`config.mk`:
```
export PLATFORM = asap7
export DESIGN_NAME = rfetch_pipe
export DESIGN_NICKNAME = d
export VERILOG_FILES = /design/src/rtl/rvga_types.sv /design/src/rtl/regfile.sv /design/src/rtl/rfetch_pipe.sv
export SDC_FILE = /design/constraint.sdc
export NUM_CORES = 2
export LEC_CHECK = 0
export ABC_AREA = 0
export BUFFER_PORTS_ARGS = -buffer_cell BUFx2_ASAP7_75t_R
export CORE_MARGIN = 1
export CORE_UTILIZATION = 40
export CORNER = TC
export CTS_BUF_LIST = BUFx4_ASAP7_75t_R BUFx8_ASAP7_75t_R
export DETAILED_ROUTE_END_ITERATION = 8
export GPL_TIMING_DRIVEN = 0
export SLEW_MARGIN = 25
export SYNTH_ARGS = -nofsm -noshare
export SYNTH_HDL_FRONTEND = slang
export SYNTH_SLANG_ARGS = --single-unit
export TNS_END_PERCENT = 1
```
`constraint.sdc`:
```
# times in ps, capacitances in fF
create_clock -name clk -period 328 [get_ports clk]
set_input_delay 65.6 -clock clk [delete_from_list [all_inputs] [get_ports clk]]
set_output_delay 65.6 -clock clk [all_outputs]
set_load 5 [all_outputs]
```
`src/rtl/rvga_types.sv`:
```
// rtl/rvga_types.sv - shared types for the rvga integer pipeline
// Purpose: word, register-index and ALU-op types used across pipeline stages.
// Ports: none (package).
package rvga_types;

    localparam int rvga_word_width_lp = 32;
    localparam int rvga_reg_width_lp  = 5;

    typedef logic [rvga_word_width_lp-1:0] rvga_word;
    typedef logic [rvga_reg_width_lp-1:0]  rvga_reg;

    // ALU operation select; ART_ADD must stay at encoding 0 because the
    // register-fetch stage resets its op output to all-zero.
    typedef enum logic [3:0] {
        ART_ADD  = 4'd0,
        ART_SLL  = 4'd1,
        ART_SLT  = 4'd2,
        ART_SLTU = 4'd3,
        ART_XOR  = 4'd4,
        ART_SRL  = 4'd5,
        ART_OR   = 4'd6,
        ART_AND  = 4'd7,
        ART_SUB  = 4'd8,
        ART_SRA  = 4'd9
    } rvga_artop;

endpackage

```
`src/rtl/regfile.sv`:
```
// rtl/regfile.sv - integer register file, one write port, two async read ports
// Purpose: holds the architectural registers; index 0 is hardwired to zero.
// Ports:
//   clk, rst          clock, synchronous active-low reset (clears all entries)
//   i_w_v/addr/data   write port, commits on the rising edge
//   i_r0_addr/o_r0_data, i_r1_addr/o_r1_data
//                     combinational read ports returning the pre-edge contents
module regfile #(
    parameter  int width_p   = 32,
    parameter  int reg_els_p = 32,
    localparam int idx_w_lp  = $clog2(reg_els_p)
) (
    input  logic                clk,
    input  logic                rst,
    input  logic                i_w_v,
    input  logic [idx_w_lp-1:0] i_w_addr,
    input  logic [width_p-1:0]  i_w_data,
    input  logic [idx_w_lp-1:0] i_r0_addr,
    output logic [width_p-1:0]  o_r0_data,
    input  logic [idx_w_lp-1:0] i_r1_addr,
    output logic [width_p-1:0]  o_r1_data
);

    logic [width_p-1:0] r_mem [reg_els_p];

    always_ff @(posedge clk) begin
        if (!rst) begin
            for (int i = 0; i < reg_els_p; i++) begin
                r_mem[i] <= '0;
            end
        end else if (i_w_v && (i_w_addr != '0)) begin
            r_mem[i_w_addr] <= i_w_data;
        end
    end

    // Reads see the old value on a same-cycle write; any write-first
    // forwarding is the reader's responsibility.
    assign o_r0_data = (i_r0_addr == '0) ? '0 : r_mem[i_r0_addr];
    assign o_r1_data = (i_r1_addr == '0) ? '0 : r_mem[i_r1_addr];

endmodule

```
`src/rtl/rfetch_pipe.sv`:
```
// rtl/rfetch_pipe.sv - register-fetch pipeline stage between decode and execute
// Purpose: reads source operands from the regfile on accept and holds a single
//   registered instruction for execute, with optional writeback bypass.
// Ports:
//   clk, rst                      clock, synchronous active-low reset
//   decode_rfetch_*               instruction offer from decode (valid/ready)
//   rfetch_execute_*              registered instruction to execute (valid/ready)
//   writeback_rfetch_rd_*         regfile write port from writeback
//   flush                         discard the held instruction
module rfetch_pipe
    import rvga_types::*;
#(
    parameter  int width_p     = 32,
    parameter  int reg_els_p   = 32,
    parameter  int bypass_en_p = 1,
    localparam int idx_w_lp    = $clog2(reg_els_p)
) (
    input  logic                clk,
    input  logic                rst,

    input  logic                decode_rfetch_v,
    output logic                rfetch_decode_ready,
    input  logic [idx_w_lp-1:0] decode_rfetch_rs1,
    input  logic [idx_w_lp-1:0] decode_rfetch_rs2,
    input  logic [idx_w_lp-1:0] decode_rfetch_rd,
    input  logic [width_p-1:0]  decode_rfetch_imm_data,
    input  logic                decode_rfetch_imm_v,
    input  rvga_artop           decode_rfetch_artop,
    input  logic                decode_rfetch_alt_art,

    output logic                rfetch_execute_v,
    input  logic                execute_rfetch_ready,
    output logic [idx_w_lp-1:0] rfetch_execute_rs1,
    output logic [idx_w_lp-1:0] rfetch_execute_rs2,
    output logic [idx_w_lp-1:0] rfetch_execute_rd,
    output logic [width_p-1:0]  rfetch_execute_imm_data,
    output logic                rfetch_execute_imm_v,
    output rvga_artop           rfetch_execute_artop,
    output logic                rfetch_execute_alt_art,
    output logic [width_p-1:0]  rfetch_execute_rs1_data,
    output logic [width_p-1:0]  rfetch_execute_rs2_data,

    input  logic                writeback_rfetch_rd_w_v,
    input  logic [idx_w_lp-1:0] writeback_rfetch_rd,
    input  logic [width_p-1:0]  writeback_rfetch_rd_data,

    input  logic                flush
);

    logic                r_v;
    logic [idx_w_lp-1:0] r_rs1;
    logic [idx_w_lp-1:0] r_rs2;
    logic [idx_w_lp-1:0] r_rd;
    logic [width_p-1:0]  r_imm_data;
    logic                r_imm_v;
    rvga_artop           r_artop;
    logic                r_alt_art;
    logic [width_p-1:0]  r_rs1_data;
    logic [width_p-1:0]  r_rs2_data;

    logic                w_ready;
    logic                w_accept;
    logic                w_issue;
    logic                w_stall;
    logic                w_wb_fwd_v;
    logic                w_acc_fwd_rs1;
    logic                w_acc_fwd_rs2;
    logic                w_held_fwd_rs1;
    logic                w_held_fwd_rs2;
    logic [width_p-1:0]  w_rf_rs1_data;
    logic [width_p-1:0]  w_rf_rs2_data;
    logic [width_p-1:0]  w_rs1_data;
    logic [width_p-1:0]  w_rs2_data;

    regfile #(
        .width_p   (width_p),
        .reg_els_p (reg_els_p)
    ) u_regfile (
        .clk       (clk),
        .rst       (rst),
        .i_w_v     (writeback_rfetch_rd_w_v),
        .i_w_addr  (writeback_rfetch_rd),
        .i_w_data  (writeback_rfetch_rd_data),
        .i_r0_addr (decode_rfetch_rs1),
        .o_r0_data (w_rf_rs1_data),
        .i_r1_addr (decode_rfetch_rs2),
        .o_r1_data (w_rf_rs2_data)
    );

    assign w_ready  = !r_v || execute_rfetch_ready;
    assign w_accept = decode_rfetch_v && w_ready;
    assign w_issue  = r_v && execute_rfetch_ready;
    assign w_stall  = r_v && !execute_rfetch_ready;

    // A writeback to x0 never forwards: the regfile ignores it, so the
    // forwarded value must be the architectural zero as well.
    assign w_wb_fwd_v     = (bypass_en_p != 0) && writeback_rfetch_rd_w_v
                            && (writeback_rfetch_rd != '0);
    assign w_acc_fwd_rs1  = w_wb_fwd_v && (writeback_rfetch_rd == decode_rfetch_rs1);
    assign w_acc_fwd_rs2  = w_wb_fwd_v && (writeback_rfetch_rd == decode_rfetch_rs2);
    assign w_held_fwd_rs1 = w_wb_fwd_v && (writeback_rfetch_rd == r_rs1);
    assign w_held_fwd_rs2 = w_wb_fwd_v && (writeback_rfetch_rd == r_rs2);

    assign w_rs1_data = w_acc_fwd_rs1 ? writeback_rfetch_rd_data : w_rf_rs1_data;
    assign w_rs2_data = w_acc_fwd_rs2 ? writeback_rfetch_rd_data : w_rf_rs2_data;

    always_ff @(posedge clk) begin
        if (!rst) begin
            r_v        <= 1'b0;
            r_rs1      <= '0;
            r_rs2      <= '0;
            r_rd       <= '0;
            r_imm_data <= '0;
            r_imm_v    <= 1'b0;
            r_artop    <= ART_ADD;
            r_alt_art  <= 1'b0;
            r_rs1_data <= '0;
            r_rs2_data <= '0;
        end else begin
            if (flush) begin
                r_v <= 1'b0;
            end else if (w_accept) begin
                r_v <= 1'b1;
            end else if (w_issue) begin
                r_v <= 1'b0;
            end

            if (w_accept) begin
                r_rs1      <= decode_rfetch_rs1;
                r_rs2      <= decode_rfetch_rs2;
                r_rd       <= decode_rfetch_rd;
                r_imm_data <= decode_rfetch_imm_data;
                r_imm_v    <= decode_rfetch_imm_v;
                r_artop    <= decode_rfetch_artop;
                r_alt_art  <= decode_rfetch_alt_art;
                r_rs1_data <= w_rs1_data;
                r_rs2_data <= w_rs2_data;
            end else if (w_stall) begin
                // Keep a stalled instruction's operands current so execute
                // never consumes a value that writeback has since replaced.
                if (w_held_fwd_rs1) begin
                    r_rs1_data <= writeback_rfetch_rd_data;
                end
                if (w_held_fwd_rs2) begin
                    r_rs2_data <= writeback_rfetch_rd_data;
                end
            end
        end
    end

    assign rfetch_decode_ready     = w_ready;
    assign rfetch_execute_v        = r_v;
    assign rfetch_execute_rs1      = r_rs1;
    assign rfetch_execute_rs2      = r_rs2;
    assign rfetch_execute_rd       = r_rd;
    assign rfetch_execute_imm_data = r_imm_data;
    assign rfetch_execute_imm_v    = r_imm_v;
    assign rfetch_execute_artop    = r_artop;
    assign rfetch_execute_alt_art  = r_alt_art;
    assign rfetch_execute_rs1_data = r_rs1_data;
    assign rfetch_execute_rs2_data = r_rs2_data;

endmodule

```
==> impl_results.rst <==
.. list-table::
   :header-rows: 1

   * - Metric
     - Value
   * - Share of cells above drive strength 1
     - 0.365
   * - Largest net degree at the start of global routing
     - 17
   * - Share of the core filled with cells in the final layout
     - 0.433
   * - M3 WL post-DR
     - 18.5 mm
   * - Remaining antenna violation count after routing
     - 0
   * - Total grt overflow
     - 0
   * - Final wirelength
     - 40.2 mm
   * - Number of iterations in the first detailed-routing pass
     - 6
   * - Cell count after synthesis
     - 8151
   * - Avg Inst Size Synth
     - between 0.1 and 0.15 sq um
   * - Signed area change from the synthesized netlist to the final layout
     - 7.86%
   * - Fraction of post-synthesis cell area in the top cell type by area
     - 0.348
   * - Peak clock frequency supported by timing
     - 2850 MHz
   * - Total Power Consumption
     - around 9.4 mW
   * - Total via count after detailed routing
     - 85100
   * - CTS tree
     - done
   * - Critical Path RT
     - 424 ps
   * - X dimension of the die
     - 50.2 microns
   * - Wire length of the first global-routing pass
     - 51.9 mm
   * - Slowest cell on the critical path
     - BUFx2
   * - Syn Nets
     - 8247
   * - Total Routing Usage GR
     - 0.180
   * - CTS H-tree lvls
     - 4
   * - Clock network latency to the later pin of the worst-skew pair
     - between 100 and 150 ps
   * - Worst clock skew on the final layout
     - about 9.7 ps
   * - Critical path class
     - input pin to register
   * - Count of boundary I/O pins
     - 215
   * - Worst slack at placement
     - -130 ps
   * - Worst supply voltage drop on vdd
     - ~4400 uV
   * - Core Box Area
     - 2310 sq um
   * - Sum Neg Setup Slack
     - -272 ps
   * - Leading post-synthesis cells by cell area
     - DFFHQNx1, OA211x2, AND3x1, AO21x1, NAND2x1
   * - Final worst slack
     - -23.3 ps
   * - Yosys warning count
     - 1
   * - Inserted Diodes
     - 0
   * - Vertical extent of the die
     - 50.2 microns
   * - Final cycle utilization of the critical path
     - 1.07
   * - Hold Violations, Final
     - 0
   * - Critical path data arrival time
     - between 400 and 500 ps
   * - Post-Layout Cell Count
     - just over 9000
   * - Nets
     - 8703
   * - Flip-flop and latch count after synthesis
     - 1110
   * - Power density over the cells
     - approximately 9300 nW/um^2
   * - Area of all placed cells without fillers
     - between 1000 and 1500 sq um
   * - Worst min-delay path class
     - input pin to register
   * - Amount of wire on M4 after detailed routing
     - 6.89 mm
   * - Leading cell type in the layout, fill and taps excluded
     - INVx1
   * - Startpoint type of the worst setup path
     - input pin
   * - Slowest cell delay on critical path
     - between 50 and 60 ps
   * - Total clock buffers created by CTS
     - between 100 and 150
   * - Cells traversed along the worst timing path
     - BUFx2 > BUFx2 > NOR2x2 > BUFx2 > BUFx2 > AO22x1 > OR3x1 > AOI21x1 > OA31x2
   * - Transition time of the tightest slew-check pin
     - between 100 and 150 ps
   * - Critical Path Most Common Cell
     - BUFx2
   * - Slew headroom
     - 0.629
   * - Sequential cell area fraction in the yosys report
     - 0.348
   * - Kind of capture point of the worst setup path
     - register
   * - Number of violations reported at the end of detailed-routing iteration 0
     - around 2300
   * - Number of slew-limit violations in the final report
     - 0
   * - Routability congestion estimate
     - 0.717
   * - Setup repair after global routing missed its margin
     - no
   * - Critical path peak fanout
     - 10
   * - Static leakage
     - between 900 and 1000 nW
   * - Filler cell count
     - 11900
   * - Buffers added on ports
     - 204
   * - Violated checks
     - negative setup slack
   * - Routed length on M2
     - ~12 mm
   * - Post-CTS clock slew at the launch and capture registers of the worst setup and hold paths
     - 15 ps
   * - Via count of the first global-routing pass
     - 69200
   * - Final HPWL from detailed placement
     - 31.8 mm
   * - Commonest cells after routing, fill and taps aside
     - INVx1, DFFHQNx1, AND3x1
   * - Average via count per standard cell
     - 9.30
   * - TritonCTS sink count
     - 1110
   * - Post-route minimum period
     - 351 ps
   * - Status
     - finished with violations
   * - Hold slack
     - 11.4 ps
   * - Clock root buffer
     - BUFx8
   * - Initial standard-cell utilization of the core
     - 0.402
   * - Dpl cells
     - 8801
   * - Maximum clock insertion buffer count
     - 3
   * - Yosys cell types
     - 34
   * - Post-CTS Setup Bufs
     - 0
   * - Placed inst area
     - 958 sq um
   * - Die area
     - 2520 sq um
   * - WL per Instance
     - 4.39 microns
   * - DRC violations left
     - 0
   * - Library cell with the largest summed area after synthesis
     - DFFHQNx1
   * - Final setup vio count
     - 30
   * - Max-cap check violation count
     - 0
   * - Synth Cell Area
     - 930 sq um
   * - Floorplan row count
     - 178
worst max-delay path, delay by kind of cell:
family,cells,cell delay [ps]
buf+inv,4,182
compound gates,3,97
simple gates,2,74
sequential cells by signal, summed over array words and instances, names as in the netlist:
name / count
rfetch_execute_rs1_data: 32
rfetch_execute_imm_v: 1
rfetch_execute_rs2: 5
rfetch_execute_rs2_data: 32
rfetch_execute_v: 1
rfetch_execute_rs1: 5
rfetch_execute_artop: 4
u_regfile.r_mem: 992
rfetch_execute_alt_art: 1
rfetch_execute_imm_data: 32
rfetch_execute_rd: 5
what timing repair did:
action,in CTS,in global routing
gates cloned,0,0
endpoints found under the hold margin,99,0
gates resized for setup,2,2
hold buffers,108,0
pin swaps,0,1
setup endpoints to repair,12,8
cell usage after synthesis (all sizes together):
library cell / number
OR5: 6
AO21: 1341
INV: 1127
OA21: 351
AO22: 40
OA211: 832
NAND3: 1
OR4: 128
AND3: 1092
XNOR2: 10
AND4: 1
NAND2: 819
OA31: 14
OR2: 44
AOI21: 13
XOR2: 10
OR3: 36
NOR2: 107
BUF: 846
AO32: 50
AND5: 4
OA33: 50
AND2: 119
DFFHQN: 1110
cell families (layout without fill, tap and decap cells):
group           Yosys count  count (layout)  share of synthesized area
compound gates         2691            2691                      0.299
xor+xnor                 20              20                    0.00345
buf+inv                1973            2528                      0.125
flops                  1110            1110                      0.348
simple gates           2357            2357                      0.225
layout make-up:
cell class	count	area, sq um	area share
inverters	1127	49.4	0.0492
clock inverters	19	1.24	0.00124
well taps	446	13.0	0.0130
multi-input cells	5068	491	0.489
plain buffers	846	66.7	0.0665
repair buffers	312	22.7	0.0227
flip-flops and latches	1110	324	0.323
clock buffers	224	36.1	0.0359
layer usage:
layer  global-route usage  part of all wire
M4                 0.0955              0.17
M6                0.00847            0.0075
M2                  0.356              0.30
M7                0.00278            0.0017
M5                 0.0711             0.065
M3                  0.357              0.46
final timing paths:
kind	start	endpoint	slack [ps]	cells past startpoint
max	decode_rfetch_rs1[2]	rfetch_execute_rs1_data[30]	-23	9
min reg2reg	rfetch_execute_artop[3]	rfetch_execute_artop[3]	76	2
min	writeback_rfetch_rd_data[18]	u_regfile.r_mem[2][18]	11	3
max reg2reg	rfetch_execute_v	rfetch_execute_rs2_data[20]	-0.05	8
where the power goes:
group / internal [mW] / switching (mW) / leakage [nW] / total [mW]
clock network: 2.10 / 1.57 / 49.5 / 3.67
registers: 4.10 / 0.0298 / 244 / 4.13
logic: 0.589 / 0.985 / 698 / 1.58
No activity file was read; power rests on OpenSTA's default activity.
